==> config.mk <==
export PLATFORM = asap7
export DESIGN_NAME = tx_ep_arbiter
export DESIGN_NICKNAME = d
export VERILOG_FILES = /design/src/rtl/tx_ep_arbiter_pkg.sv /design/src/rtl/tx_ep_arbiter_rr_pick.sv /design/src/rtl/tx_ep_arbiter.sv
export SDC_FILE = /design/constraint.sdc
export NUM_CORES = 1
export LEC_CHECK = 0
export BUFFER_PORTS_ARGS = -buffer_cell BUFx4_ASAP7_75t_R
export CAP_MARGIN = 20
export CORE_ASPECT_RATIO = 1.2
export CORE_MARGIN = 2
export CORE_UTILIZATION = 53
export CORNER = TC
export DETAILED_ROUTE_END_ITERATION = 12
export PLACE_DENSITY = 0.83
export SLEW_MARGIN = 30
export SYNTH_ARGS = -nofsm -noshare
export SYNTH_HDL_FRONTEND = slang
export SYNTH_SLANG_ARGS = --single-unit
==> constraint.sdc <==
# times in ps, capacitances in fF
create_clock -name i_trn_clk -period 250 [get_ports i_trn_clk]
set_input_delay 25 -clock i_trn_clk [delete_from_list [all_inputs] [get_ports i_trn_clk]]
set_output_delay 25 -clock i_trn_clk [all_outputs]
set_load 2 [all_outputs]
==> src/rtl/tx_ep_arbiter_pkg.sv <==
// Shared definitions for the endpoint TX arbiter: FSM state encodings and the
// TLP fmt/type codes used by the TX clients that sit behind this arbiter.
package tx_ep_arbiter_pkg;

    // One-hot arbiter states
    typedef enum logic [3:0] {
        S_ARB   = 4'b0001,  // s0: waiting for a request
        S_GRANT = 4'b0010,  // s1: my_turn asserted, waiting for the client to drive
        S_OWNED = 4'b0100,  // s2: client owns TRN TX / cfg_interrupt
        S_GAP   = 4'b1000   // s3: idle gap before the next arbitration
    } state_e;

    // TLP header fmt field
    localparam logic [1:0] TLP_FMT_3DW_NODATA = 2'b00;
    localparam logic [1:0] TLP_FMT_4DW_NODATA = 2'b01;
    localparam logic [1:0] TLP_FMT_3DW_DATA   = 2'b10;
    localparam logic [1:0] TLP_FMT_4DW_DATA   = 2'b11;

    // TLP header type field
    localparam logic [4:0] TLP_TYPE_MEM = 5'b00000;
    localparam logic [4:0] TLP_TYPE_CPL = 5'b01010;
    localparam logic [4:0] TLP_TYPE_MSG = 5'b10000;

endpackage

==> src/rtl/tx_ep_arbiter_rr_pick.sv <==
// Combinational round-robin picker.
//  i_req   : per-client request vector
//  i_last  : index of the previous grantee
//  o_idx   : first requesting client searching upward from i_last+1 (mod NUM_REQ)
//  o_valid : any request present
module tx_ep_arbiter_rr_pick #(
    parameter int NUM_REQ = 4,
    parameter int IDX_W   = 2
) (
    input  logic [NUM_REQ-1:0] i_req,
    input  logic [IDX_W-1:0]   i_last,
    output logic [IDX_W-1:0]   o_idx,
    output logic               o_valid
);
    // w_cand[k] is the client at distance k+1 from i_last, wrapped mod NUM_REQ.
    // One subtraction suffices since i_last+k+1 <= 2*NUM_REQ-1.
    logic [IDX_W-1:0] w_cand [NUM_REQ];

    for (genvar k = 0; k < NUM_REQ; k++) begin : g_cand
        logic [IDX_W:0] w_sum;
        assign w_sum     = {1'b0, i_last} + (IDX_W+1)'(k + 1);
        assign w_cand[k] = (w_sum >= (IDX_W+1)'(NUM_REQ)) ?
                           IDX_W'(w_sum - (IDX_W+1)'(NUM_REQ)) : IDX_W'(w_sum);
    end

    // Scan from farthest to nearest so the nearest requester is written last.
    always_comb begin
        o_valid = |i_req;
        o_idx   = '0;
        for (int k = NUM_REQ - 1; k >= 0; k--) begin
            if (i_req[w_cand[k]]) o_idx = w_cand[k];
        end
    end
endmodule

==> src/rtl/tx_ep_arbiter.sv <==
// Round-robin arbiter for the PCIe endpoint TRN TX interface and cfg_interrupt.
//  i_trn_clk           : endpoint user clock
//  i_reset             : synchronous, active-high
//  i_req_ep            : per-client request (level)
//  i_driving_interface : per-client "I own the interface" (level)
//  o_my_turn           : one-hot grant, registered
//  o_owner_idx         : index of current/last grantee
//  o_busy              : high in GRANT, OWNED or GAP
//  o_proto_err         : sticky, drive by a non-owner or while arbitrating
//  o_hold_err          : sticky, owner held the interface for MAX_HOLD cycles
module tx_ep_arbiter
    import tx_ep_arbiter_pkg::*;
#(
    parameter int NUM_REQ  = 4,
    parameter int IDX_W    = 2,
    parameter int MAX_HOLD = 4096,
    parameter int GAP_CYC  = 1
) (
    input  logic               i_trn_clk,
    input  logic               i_reset,
    input  logic [NUM_REQ-1:0] i_req_ep,
    input  logic [NUM_REQ-1:0] i_driving_interface,
    output logic [NUM_REQ-1:0] o_my_turn,
    output logic [IDX_W-1:0]   o_owner_idx,
    output logic               o_busy,
    output logic               o_proto_err,
    output logic               o_hold_err
);
    localparam int CNT_W = $clog2(MAX_HOLD + 1);
    localparam int GAP_W = (GAP_CYC > 1) ? $clog2(GAP_CYC) : 1;
    localparam logic [CNT_W-1:0] CNT_MAX  = CNT_W'(MAX_HOLD);
    localparam logic [GAP_W-1:0] GAP_LOAD = GAP_W'(GAP_CYC - 1);

    state_e             r_state;
    logic [NUM_REQ-1:0] r_my_turn;
    logic [IDX_W-1:0]   r_owner;
    logic               r_busy;
    logic               r_proto_err;
    logic               r_hold_err;
    logic [CNT_W-1:0]   r_hold_cnt;
    logic [GAP_W-1:0]   r_gap_cnt;

    logic [IDX_W-1:0]   w_pick_idx;
    logic               w_pick_vld;
    logic [NUM_REQ-1:0] w_owner_mask;
    logic               w_own_drv;
    logic               w_own_req;
    logic               w_proto_hit;
    logic [CNT_W-1:0]   w_cnt_nxt;

    // Searching from the last grantee gives it lowest priority next round.
    tx_ep_arbiter_rr_pick #(
        .NUM_REQ (NUM_REQ),
        .IDX_W   (IDX_W)
    ) u_rr_pick (
        .i_req   (i_req_ep),
        .i_last  (r_owner),
        .o_idx   (w_pick_idx),
        .o_valid (w_pick_vld)
    );

    assign w_owner_mask = NUM_REQ'(1) << r_owner;
    assign w_own_drv    = i_driving_interface[r_owner];
    assign w_own_req    = i_req_ep[r_owner];
    assign w_proto_hit  = (|(i_driving_interface & ~w_owner_mask)) ||
                          ((r_state == S_ARB) && (|i_driving_interface));
    assign w_cnt_nxt    = (r_hold_cnt == CNT_MAX) ? r_hold_cnt : r_hold_cnt + 1'b1;

    always_ff @(posedge i_trn_clk) begin
        if (i_reset) begin
            r_state     <= S_ARB;
            r_my_turn   <= '0;
            r_owner     <= IDX_W'(NUM_REQ - 1);  // client 0 wins first
            r_busy      <= 1'b0;
            r_proto_err <= 1'b0;
            r_hold_err  <= 1'b0;
            r_hold_cnt  <= '0;
            r_gap_cnt   <= '0;
        end else begin
            if (w_proto_hit) r_proto_err <= 1'b1;
            case (r_state)
                S_ARB: begin
                    if (w_pick_vld) begin
                        r_owner   <= w_pick_idx;
                        r_my_turn <= NUM_REQ'(1) << w_pick_idx;
                        r_busy    <= 1'b1;
                        r_state   <= S_GRANT;
                    end
                end
                S_GRANT: begin
                    // Driving wins over a same-cycle request drop.
                    if (w_own_drv) begin
                        r_my_turn  <= '0;
                        r_hold_cnt <= '0;
                        r_state    <= S_OWNED;
                    end else if (!w_own_req) begin
                        r_my_turn <= '0;
                        r_gap_cnt <= GAP_LOAD;
                        r_state   <= S_GAP;
                    end
                end
                S_OWNED: begin
                    if (!w_own_drv) begin
                        r_gap_cnt <= GAP_LOAD;
                        r_state   <= S_GAP;
                    end else begin
                        // Watchdog only flags; the owner keeps the interface.
                        r_hold_cnt <= w_cnt_nxt;
                        if (w_cnt_nxt == CNT_MAX) r_hold_err <= 1'b1;
                    end
                end
                S_GAP: begin
                    if (r_gap_cnt == '0) begin
                        r_busy  <= 1'b0;
                        r_state <= S_ARB;
                    end else begin
                        r_gap_cnt <= r_gap_cnt - 1'b1;
                    end
                end
                default: begin
                    r_my_turn <= '0;
                    r_busy    <= 1'b0;
                    r_state   <= S_ARB;
                end
            endcase
        end
    end

    assign o_my_turn   = r_my_turn;
    assign o_owner_idx = r_owner;
    assign o_busy      = r_busy;
    assign o_proto_err = r_proto_err;
    assign o_hold_err  = r_hold_err;
endmodule
Word-level counts from Yosys, hierarchy flattened --
Cells that the tools add are included.
Cells by class: reduce and logical (&&, ||, !) cells 16, equality and inequality tests 14, mux-type cells 42, bitwise operators 4, shifts and indexed selects 2, add/sub/neg operators 10, magnitude comparators 9
Operator list (number):
- 2-to-1 mux 13 bit | 3
- 2-to-1 mux 4 bit | 8
- == test 13 bit (second input constant) | 2
- one-hot mux 13 bit (2 select lines) | 1
- 2-to-1 mux 2 bit | 8
- one-hot mux 4 bit (4 select lines) | 1
- < comparator 2 x 3 -> 1 bit (second input constant) | 5
- adder 13 x 1 -> 13 bit (second input constant) | 1
- binary-select mux 1 bit (select 2 bit) | 6
- greater-or-equal comparator 3 bit (second input constant) | 4
- 2-to-1 mux 1 bit | 12
- != test 2 bit (second input constant) | 6
- one-hot mux 4 bit (3 select lines) | 1
- AND reduction 3 bit | 4
- OR reduction 4 bit | 3
- AND reduction 4 bit | 2
- left shift 1 x 2 -> 4 bit (first input constant) | 2
- subtractor 2 x 1 -> 2 bit (second input constant) | 4
- adder 2 x 2 -> 3 bit (second input constant) | 2
- one-hot mux 1 bit (3 select lines) | 2
- bitwise AND 4 bit | 1
- == test 4 x 1 -> 1 bit (second input constant) | 1
- == test 4 x 2 -> 1 bit (second input constant) | 1
- == test 4 x 3 -> 1 bit (second input constant) | 1
- other kinds (14) | 16
Storage, ports and cells: input port bits 10, word-level logic and storage cells 105, register bits after elaboration 27

Longest topological paths before layout --
Gate-level depths: netlist of the first run.
depth after elaboration 12, gate-level depth with buffers 8

Cells and area by module --
From an unflattened synthesis of the first run, not the netlist that was laid out.
Unflattened totals: cell total of the unflattened synthesis 207, area, all modules 24.174 um^2
By module, submodules not included:
- tx_ep_arbiter | times used 1, area an instance 22.876 um^2, cells an instance 191
- tx_ep_arbiter_rr_pick | times used 1, area an instance 1.298 um^2, cells an instance 16

Least setup slack after synthesis of the first run --
Ideal clock, no wire load.
kind register -> register, start reg r_owner[0] (netlist: o_owner_idx[0]), end reg r_hold_cnt[11], setup time 17.8 ps, cell stages (with the launch flop) 8, path slack -36.1 ps, required time 232.2 ps, arrival 268.2 ps, cells stage by stage DFFHQNx1 INVx5 OA211x2 NOR2x2 AND5x2 BUFx6f AND3x1 OA21x2
Between the ends: cells in the longest elaborated chain, start to end 4
Ends and longest elaborated chain:
- start, declared | line tx_ep_arbiter.sv:36 | logic [IDX_W-1:0] r_owner;
- start signal, assigned | line tx_ep_arbiter.sv:73 | r_owner <= IDX_W'(NUM_REQ - 1);
- start signal, assigned | line tx_ep_arbiter.sv:84 | r_owner <= w_pick_idx;
- binary-select mux 1 bit (select 2 bit) * | line tx_ep_arbiter.sv:63 | assign w_own_drv = i_driving_interface[r_owner];
- 2-to-1 mux 1 bit (not written as such) * | line tx_ep_arbiter.sv:63
- != test 2 bit (no source line)
- AND reduction 3 bit (no source line) *
- end signal, assigned | line tx_ep_arbiter.sv:108 | r_hold_cnt <= w_cnt_nxt;
- end, declared | line tx_ep_arbiter.sv:40 | logic [CNT_W-1:0] r_hold_cnt;
Mark *: on every way between the ends. The rest lies on a longest branch, timed or not. The select of a mux whose other input is x is not followed. A chain may end at the register's enable or synchronous reset.

Final worst setup path of the first run --
start reg r_owner[1] (netlist: o_owner_idx[1]), end reg r_hold_cnt[7]
Same word-level chain as after synthesis.

==> impl_metrics.py, run 1 <==
metrics = {
    "routing": {
        "drt_iter0_drc": 56,
        "drc": 0,
        "wire_per_inst_um": 1.64,
        "routed-wl-m4_um": 44,
        "postRouteAntennaNets": 0,
        "routed_wl_um": 496,
        "dr.pass1.iters": 3,
        "m2_length_um": 165,
        "vias": 1979,
        "routed_via_density": 6.55,
        "wl_m3_um": 275,
    },
    "cts": {
        "clock_latency_ps": 50,
        "cts_max_level": 1,
        "numCtsBuffers": 3,
        "cts_tree": "done",
        "clock_path_buffers": 2,
        "root_buffer": "BUFx2",
        "clk_pin_slew_ps": 43,
        "clock_sinks": 26,
    },
    "global_route": {
        "overflow": 0,
        "grt_use_total": 0.0540,
        "grt_pass1_vias": 1893,
        "grt_max_degree": 15,
        "grt_pass1_wl_um": 823,
    },
    "final_layout": {
        "finalNonFillerCells": 302,
        "drive_above_1_share": 0.472,
        "layout_commonest_cell": "BUFx3",
        "ff_latch_area_um2": 7.58,
        "stdcell_area_um2": 30.8,
        "areaGrowthSynthToFinish_pct": 29.0,
        "fill_cells": 221,
        "diodes": 0,
        "multi_input_area_um2": 14.2,
        "final_cell_mix": "BUFx3, INVx1, DFFHQNx1, BUFx4, AO21x1",
        "fin_nets": 262,
    },
    "yosys": {
        "synth_cell_types": 37,
        "ys_async_sr_fraction": 0,
        "synthFlopType": "DFFHQNx1",
        "ys_top_cells_by_area": "DFFHQNx1, OA21x2, INVx1",
        "netlist.area_leader.share": 0.317,
        "yosysSeqAreaShare": 0.317,
        "netlist_instances": 195,
        "yosysTopAreaCell": "DFFHQNx1",
        "avgSynthCellArea_um2": 0.123,
        "synth_warnings": 1,
        "synthesis.nets": 205,
        "ys_ff_latch": 26,
        "syn-cell-area_um2": 23.9,
    },
    "sta": {
        "slew_headroom": 0.732,
        "fin_worst_skew_ps": 4.95,
        "rsz0062_at_grt": "yes",
        "finalCritPeriodShare": 1.10,
        "min_period_ps": 276,
        "worst_pin_slew_ps": 85.8,
        "setup_violations": 22,
        "hold_viol": 0,
        "slew_viol_final": 0,
        "final.setup.worst_slack_ps": -25.8,
        "max_clock_freq_ghz": 3.63,
    },
    "worst_setup_path": {
        "startpoint_type": "flip-flop",
        "crit_buf_inv": 2,
        "cp_top_family": "simple AND/OR/NAND/NOR gates",
        "critPathKind": "flip-flop to flip-flop",
        "critical_path.slowest_cell": "DFFHQNx1",
        "critPathRequiredTime_ps": 289,
        "cp_common_cell": "BUFx6f",
        "worst_setup_path_end_kind": "flip-flop",
        "slowest_delay_ps": 66,
        "crit_arrival_ps": 315,
        "cp_cell_sequence": "BUFx6f > NAND2x2 > OA211x2 > NOR2x2 > AND5x2 > BUFx6f > AO32x1 > AND2x2",
        "critPathMaxFanout": 6,
    },
    "power_and_ir_drop": {
        "leakage_nw": 32.2,
        "p_per_area_mw_per_mm2": 11900,
        "max-vdd-ir-drop_uv": 3040,
    },
    "place": {
        "io_buffers": 18,
        "post-dp-hpwl_um": 398,
        "gp_congestion": 0.569,
        "place_area_um2": 30.1,
        "placed_cells": 296,
    },
    "status": {
        "violations": "setup timing",
        "status": "finished with violations",
    },
    "floorplan": {
        "rows": 26,
        "ios": 19,
        "dieArea_um2": 115,
        "die-height_um": 11.4,
        "fp.dieW_um": 10.1,
        "start_util": 0.563,
        "core_um2": 42.5,
    },
    "hold_path": {
        "hold_class": "primary input to flip-flop",
    },
    "run": {
        "maxCapViolCount": 0,
    },
}
==> cells in the mapped netlist, types with 2 or more instances <==
cell and number:
OAI21x1 5, DFFHQNx1 26, AND2x2 8, AOI21x1 2
AO221x2 2, OA211x2 8, BUFx6f 2, OR5x2 2
NOR2x1 10, AO33x2 2, OR2x2 4, AND4x1 3
AO32x1 6, XNOR2x2 4, NAND2x1 12, INVx1 29
OR4x1 5, OA21x2 13, OA22x2 4, AND5x1 2
NOR3x1 3, AO21x1 14, AND3x1 6, BUFx2 3
OR3x1 8
==> logic make-up after synthesis <==
group	synth area share
XOR/XNOR	0.0336
AND/OR/NAND/NOR	0.285
buffers and inverters	0.0921
flip-flops	0.317
AO/OA/AOI/OAI	0.272
==> metal layers <==
metal,global-route usage,up-vias,share of wire
M7,0,-,0
M6,0,0,0
M5,0.00886,0,0.022
M4,0.0182,14,0.089
M3,0.127,95,0.55
M2,0.103,1066,0.33
M1,-,804,-
==> power by group <==
group	internal [mW]	total [mW]	switching, mW
Sequential	0.138	0.147	0.00941
Combinational	0.0924	0.173	0.0801
Clock	0.0126	0.0479	0.0353
==> area by class of cell <==
type / instances / share of cell area
Inverter: 31 / 0.0463
Clock buffer: 3 / 0.00709
Timing Repair Buffer: 59 / 0.190
Sequential cell: 26 / 0.246
Multi-Input combinational cell: 131 / 0.461
Tap cell: 52 / 0.0492
==> flip-flops by register name, summed over array words and instances (netlist names) <==
name,flops
o_proto_err,1
r_hold_cnt,13
o_my_turn,4
o_hold_err,1
o_busy,1
r_state,4
o_owner_idx,2
==> worst reg2reg max path: cells and delay by family (launching register included) <==
kind / cells / stage delay (ps)
buffers and inverters: 2 / 49
DFF: 1 / 66
and+or+nand+nor: 4 / 87
AOI/OAI and AO/OA: 2 / 63
==> repair_timing <==
item,4_1_cts,5_1_grt
pin swaps,20,3
cloned,1,0
setup endpoints to repair,22,23
endpoints found under the hold margin,1,0
gates resized for setup,7,1
hold buffers,1,0
setup buffers,1,0
==> worst paths after layout <==
check / from / to / slack [ps] / depth (start not counted)
min reg2reg: o_hold_err / o_hold_err / 62 / 2
max: o_owner_idx[1] / r_hold_cnt[7] / -26 / 8
min: i_reset / r_hold_cnt[3] / 1 / 2
max reg2reg: o_owner_idx[1] / r_hold_cnt[7] / -26 / 8
==> stage by stage <==
step / hold slack (ps) / setup slack [ps] / total power [mW] / util / setup TNS, ps
final: 1.31 / -25.8 / 0.368 / 0.726 / -387
after detailed placement: 59.9 / -23.5 / 0.318 / 0.709 / -343
after floorplan: 38.2 / -33.2 / 0.268 / - / -329
after global placement: 59.0 / -21.6 / 0.316 / 0.709 / -305
after global routing: 0.281 / -30.1 / 0.379 / 0.726 / -502
after CTS: 0.103 / -21.2 / 0.368 / 0.725 / -319
Note: power is estimated with default switching activity, not from simulation.
==> inputs of run 2 (changes only) <==
HOLD_SLACK_MARGIN = 8.0   (was unset)
==> run 2 against run 1 <==
The run still ends with setup timing unresolved. Flip-flop and latch count did not move. Critical path depth decreased by 1. Sequential power about the same. Critical path type unchanged. Largest cell class unchanged. Global-route usage barely moved. Sequential share of layout area fell by 0.12 points. Non-clock buffer count up 2. Largest power group unchanged. Clock power up 1%.
==> impl_metrics.py, run 2 (synthesized netlist as in run 1, its figures left out) <==
metrics = {
    "final_layout": {
        "diodes": 0,
        "ff_latch_area_um2": 7.58,
        "fin_nets": 264,
        "largest-register": "r_hold_cnt",
        "layout_commonest_cell": "BUFx3",
        "largest_reg_flops": 13,
        "drive_above_1_share": 0.476,
        "multi_input_area_um2": 14.2,
        "final_cell_mix": "BUFx3, INVx1, DFFHQNx1, BUFx4, AO21x1",
        "post-route-util": 0.730,
        "areaGrowthSynthToFinish_pct": 29.7,
        "fill_cells": 218,
    },
    "worst_setup_path": {
        "cp_cell_sequence": "BUFx6f > NAND2x2 > OA211x2 > OR5x2 > BUFx6f > OA21x2 > NOR3x1",
        "startpoint_type": "flip-flop",
        "critPathMaxFanout": 5,
        "crit_buf_inv": 2,
        "regToRegStartpoint": "o_owner_idx[1]",
        "cp_common_cell": "BUFx6f",
        "worst_setup_path_end_kind": "flip-flop",
        "r2r_end": "r_hold_cnt[9]",
        "critical_path.slowest_cell": "DFFHQNx1",
        "crit_arrival_ps": 310,
        "r2r_cells": 7,
        "r2r_setup_slack_ps": -25,
        "slowest_delay_ps": 66,
        "cp_top_family": "simple AND/OR/NAND/NOR gates",
        "critPathKind": "flip-flop to flip-flop",
        "critPathRequiredTime_ps": 285,
    },
    "hold_path": {
        "holdPathStages": 3,
        "hold_class": "primary input to flip-flop",
        "hold_path.startpoint": "i_driving_interface[2]",
        "worstHoldEndpoint": "o_proto_err",
    },
    "sta": {
        "hold_viol": 0,
        "slew_headroom": 0.735,
        "finalCritPeriodShare": 1.10,
        "max_clock_freq_ghz": 3.64,
        "finalSetupTns_ps": -387,
        "worst_pin_slew_ps": 84.9,
        "slew_viol_final": 0,
        "setup_violations": 22,
        "min_period_ps": 275,
        "final.setup.worst_slack_ps": -24.8,
        "rsz0062_at_grt": "yes",
        "fin_worst_skew_ps": 4.64,
    },
    "routing": {
        "postRouteAntennaNets": 0,
        "routed_wl_um": 499,
        "dr.pass1.iters": 2,
        "vias": 1965,
        "wire_per_inst_um": 1.64,
        "drc": 0,
        "drt_iter0_drc": 67,
        "routed_via_density": 6.46,
    },
    "floorplan": {
        "core_um2": 42.5,
        "start_util": 0.563,
        "dieArea_um2": 115,
        "rows": 26,
        "ios": 19,
        "fp.dieW_um": 10.1,
        "die-height_um": 11.4,
    },
    "place": {
        "io_buffers": 18,
        "post-dp-hpwl_um": 398,
        "gp_congestion": 0.569,
    },
    "global_route": {
        "grt_util_m2": 0.102,
        "grt_pass1_wl_um": 823,
        "globalRoutem3Util": 0.129,
        "grt_pass1_vias": 1889,
        "grt_use_total": 0.0541,
        "top_usage_layer": "M3",
        "use_m4": 0.0182,
        "grt_max_degree": 15,
        "overflow": 0,
    },
    "power_and_ir_drop": {
        "p_clk_frac": 0.131,
        "max-vdd-ir-drop_uv": 3090,
        "p_int_mw": 0.244,
        "p_seq_frac": 0.398,
        "p_per_area_mw_per_mm2": 11900,
        "combPwrFrac": 0.471,
        "leakage_nw": 32.3,
        "p_sw_mw": 0.126,
        "swShare": 0.340,
    },
    "cts": {
        "clock_path_buffers": 2,
        "clk_pin_slew_ps": 43,
        "clock_sinks": 26,
        "root_buffer": "BUFx2",
        "cts_tree": "done",
        "cts_max_level": 1,
        "clock_latency_ps": 50,
        "numCtsBuffers": 3,
    },
    "run": {
        "maxCapViolCount": 0,
    },
    "status": {
        "status": "finished with violations",
        "violations": "setup timing",
    },
}
[run 2: cell types whose count changed in the layout (fill, tap and decap cells not counted), sizes merged]
cell	previous run	this run
BUF	62	64
[run 2: worst register-to-register path, stage delays in order, from the launching register on]
cell      delay (ps)
DFFHQNx1          66
BUFx6f            26
NAND2x2            9
OA211x2           40
OR5x2             57
BUFx6f            23
OA21x2            26
NOR3x1            13
[run 2: power by group through the flow]
stage	clock (mW)	combinational [mW]	sequential (mW)
after floorplan	0	0.117	0.151
after global placement	0	0.164	0.153
after detailed placement	0	0.165	0.153
after CTS	0.0482	0.173	0.147
after global routing	0.0512	0.181	0.148
final	0.0485	0.174	0.147
[run 2: stage by stage]
| step | setup slack (ps) | hold WS (ps) | power [mW] | std cells | area, um2 |
|---|---|---|---|---|---|
| final | -24.8 | 18.8 | 0.370 | 304 | 31.0 |
| after global routing | -29.9 | 17.9 | 0.380 | 304 | 31.0 |
| after global placement | -21.6 | 59.0 | 0.316 | 296 | 30.1 |
| after detailed placement | -23.5 | 59.9 | 0.318 | 296 | 30.1 |
| after floorplan | -33.2 | 38.2 | 0.268 | 195 | 23.9 |
| after CTS | -21.4 | 8.40 | 0.369 | 303 | 30.9 |
[run 2: worst max-delay path by stage]
| stage | slack [ps] | startpoint | depth (start not counted) | end |
|---|---|---|---|---|
| 4_1_cts | -21 | o_owner_idx[1] | 7 | r_hold_cnt[9] |
| 3_5_place_dp | -24 | o_owner_idx[1] | 8 | r_hold_cnt[1] |
| 2_1_floorplan | -33 | o_owner_idx[1] | 7 | o_my_turn[1] |
| 3_3_place_gp | -22 | o_owner_idx[1] | 7 | r_hold_cnt[11] |
| 6_report | -25 | o_owner_idx[1] | 7 | r_hold_cnt[9] |
| 5_1_grt | -30 | o_owner_idx[1] | 8 | r_hold_cnt[7] |
[run 2: final cells by class]
class | count | share of cell area
well taps | 52 | 0.0489
repair buffers | 61 | 0.194
clock buffers | 3 | 0.00706
multi-input cells | 131 | 0.459
flip-flops and latches | 26 | 0.245
inverters | 31 | 0.0461
[run 2: routing by layer]
metal / share of wire / routed length [um]
M6: 0 / 0
M4: 0.078 / 39
M3: 0.56 / 278
M2: 0.34 / 168
M7: 0 / 0
M5: 0.022 / 11
[run 2: repair_timing]
item | 4_1_cts | 5_1_grt
setup buffers | 1 | 0
resized for setup | 7 | 1
hold buffers | 2 | 1
gates cloned | 1 | 0
setup endpoints to repair | 22 | 23
endpoints found under the hold margin | 7 | 1
pin swaps | 20 | 4
==> inputs of run 3 (changes only) <==
RECOVER_POWER = 100   (was unset)
==> run 3 against run 2 <==
Worst hold slack hardly changed. Combinational power is essentially flat. Global-route usage unchanged. Clock power barely moved. Largest cell class unchanged. Sequential power about the same. First-iteration DRC count is 3.0% higher. Clock skew barely moved. The flow still finishes with violations (setup timing). Via count grew 0.71%. Largest power group unchanged. Worst setup slack got worse by 0.16 ps. Power is 0.34% lower. Routed wire length increased by 0.20%.
==> impl_metrics.py, run 3 (synthesized netlist as in run 1, its figures left out) <==
metrics = {
    "status": {
        "status": "finished with violations",
        "violations": "setup timing",
    },
    "routing": {
        "wire_per_inst_um": 1.64,
        "vias": 1979,
        "postRouteAntennaNets": 0,
        "routed_wl_um": 500,
        "routed-wl-m4_um": 40,
        "m2_length_um": 167,
        "routed_via_density": 6.51,
        "wl_m3_um": 280,
        "drt_iter0_drc": 69,
        "dr.pass1.iters": 2,
        "drc": 0,
    },
    "global_route": {
        "grt_pass1_wl_um": 823,
        "grt_use_total": 0.0541,
        "top_usage_layer": "M3",
        "overflow": 0,
        "grt_pass1_vias": 1889,
        "grt_util_m2": 0.102,
        "use_m4": 0.0182,
        "grt_max_degree": 15,
        "globalRoutem3Util": 0.129,
    },
    "final_layout": {
        "largest-register": "r_hold_cnt",
        "layout_commonest_cell": "INVx1",
        "multi_input_area_um2": 14.2,
        "drive_above_1_share": 0.476,
        "largest_reg_flops": 13,
        "diodes": 0,
        "ff_latch_area_um2": 7.58,
        "final_cell_mix": "INVx1, BUFx3, DFFHQNx1, BUFx4, AO21x1",
        "areaGrowthSynthToFinish_pct": 29.5,
        "fin_nets": 264,
        "fill_cells": 219,
    },
    "power_and_ir_drop": {
        "p_per_area_mw_per_mm2": 11900,
        "leakage_nw": 32.2,
        "fin_total_pwr_mw": 0.369,
        "max-vdd-ir-drop_uv": 3050,
    },
    "cts": {
        "clock_sinks": 26,
        "cts_max_level": 1,
        "clock_path_buffers": 2,
        "clk_pin_slew_ps": 43,
        "cts_tree": "done",
        "root_buffer": "BUFx2",
        "clock_latency_ps": 50,
        "numCtsBuffers": 3,
    },
    "floorplan": {
        "core_um2": 42.5,
        "ios": 19,
        "rows": 26,
        "fp.dieW_um": 10.1,
        "dieArea_um2": 115,
        "die-height_um": 11.4,
        "start_util": 0.563,
    },
    "place": {
        "gp_congestion": 0.569,
        "post-dp-hpwl_um": 398,
        "io_buffers": 18,
    },
    "sta": {
        "rsz0062_at_grt": "yes",
        "max_clock_freq_ghz": 3.64,
        "hold_viol": 0,
        "slew_headroom": 0.734,
        "hold_slack_ps": 18.7,
        "slew_viol_final": 0,
        "finalCritPeriodShare": 1.10,
        "final.setup.worst_slack_ps": -25.0,
        "setup_violations": 22,
        "worst_pin_slew_ps": 85.0,
        "min_period_ps": 275,
        "fin_worst_skew_ps": 4.68,
    },
    "hold_path": {
        "hold_class": "primary input to flip-flop",
    },
    "worst_setup_path": {
        "critPathMaxFanout": 5,
        "startpoint_type": "flip-flop",
        "crit_arrival_ps": 310,
        "worst_setup_path_end_kind": "flip-flop",
        "critPathKind": "flip-flop to flip-flop",
        "critPathRequiredTime_ps": 285,
    },
    "run": {
        "maxCapViolCount": 0,
    },
}
run 3: cell count changes in the layout (fill, tap and decap cells not counted):
cell | previous run | this run
BUFx2 | 7 | 9
BUFx3 | 30 | 28
run 3: power breakdown:
part           switching [mW]  internal [mW]  total (mW)
Sequential            0.00940          0.138       0.147
Combinational          0.0808         0.0923       0.173
Clock                  0.0357         0.0126      0.0484
run 3: timing repair:
action,CTS,global route
setup buffers,1,0
gates cloned,1,0
pin swaps,20,4
hold endpoints to repair,7,1
endpoints found under the setup margin,22,23
resized for setup,7,1
hold buffers,2,1
run 3: cell type report:
cell class / instances / share of cell area
Multi-Input combinational cell: 131 / 0.460
Timing Repair Buffer: 61 / 0.193
Tap cell: 52 / 0.0490
Sequential cell: 26 / 0.245
Inverter: 31 / 0.0462
Clock buffer: 3 / 0.00707
run 3: worst max-delay path: stages (launching register included):
cell and delay (ps):
DFFHQNx1 66, BUFx6f 26, NAND2x2 8, OA211x2 40, OR5x2 57, BUFx6f 23, OA21x2 25, NOR3x1 13
run 3: path summary, 6_finish.rpt:
path                     startpoint       endpoint  slack (ps)  cells after the start
max                  o_owner_idx[1]  r_hold_cnt[9]         -25                      7
min          i_driving_interface[2]    o_proto_err          19                      3
max reg2reg          o_owner_idx[1]  r_hold_cnt[9]         -25                      7
min reg2reg              o_hold_err     o_hold_err          63                      2
run 3: per-layer routing:
| metal | share of wire | vias up |
|---|---|---|
| M7 | 0 | - |
| M4 | 0.080 | 13 |
| M2 | 0.33 | 1069 |
| M5 | 0.022 | 0 |
| M1 | - | 808 |
| M3 | 0.56 | 89 |
| M6 | 0 | 0 |
run 3: stage by stage:
| step | std cells | util | setup TNS [ps] | setup slack (ps) | cell area, um2 |
|---|---|---|---|---|---|
| 3_5_place_dp | 296 | 0.709 | -343 | -23.5 | 30.1 |
| 3_3_place_gp | 296 | 0.709 | -305 | -21.6 | 30.1 |
| 4_1_cts | 303 | 0.727 | -322 | -21.4 | 30.9 |
| 2_1_floorplan | 195 | - | -329 | -33.2 | 23.9 |
| 6_report | 304 | 0.729 | -389 | -25.0 | 31.0 |
| 5_1_grt | 304 | 0.729 | -502 | -29.9 | 31.0 |
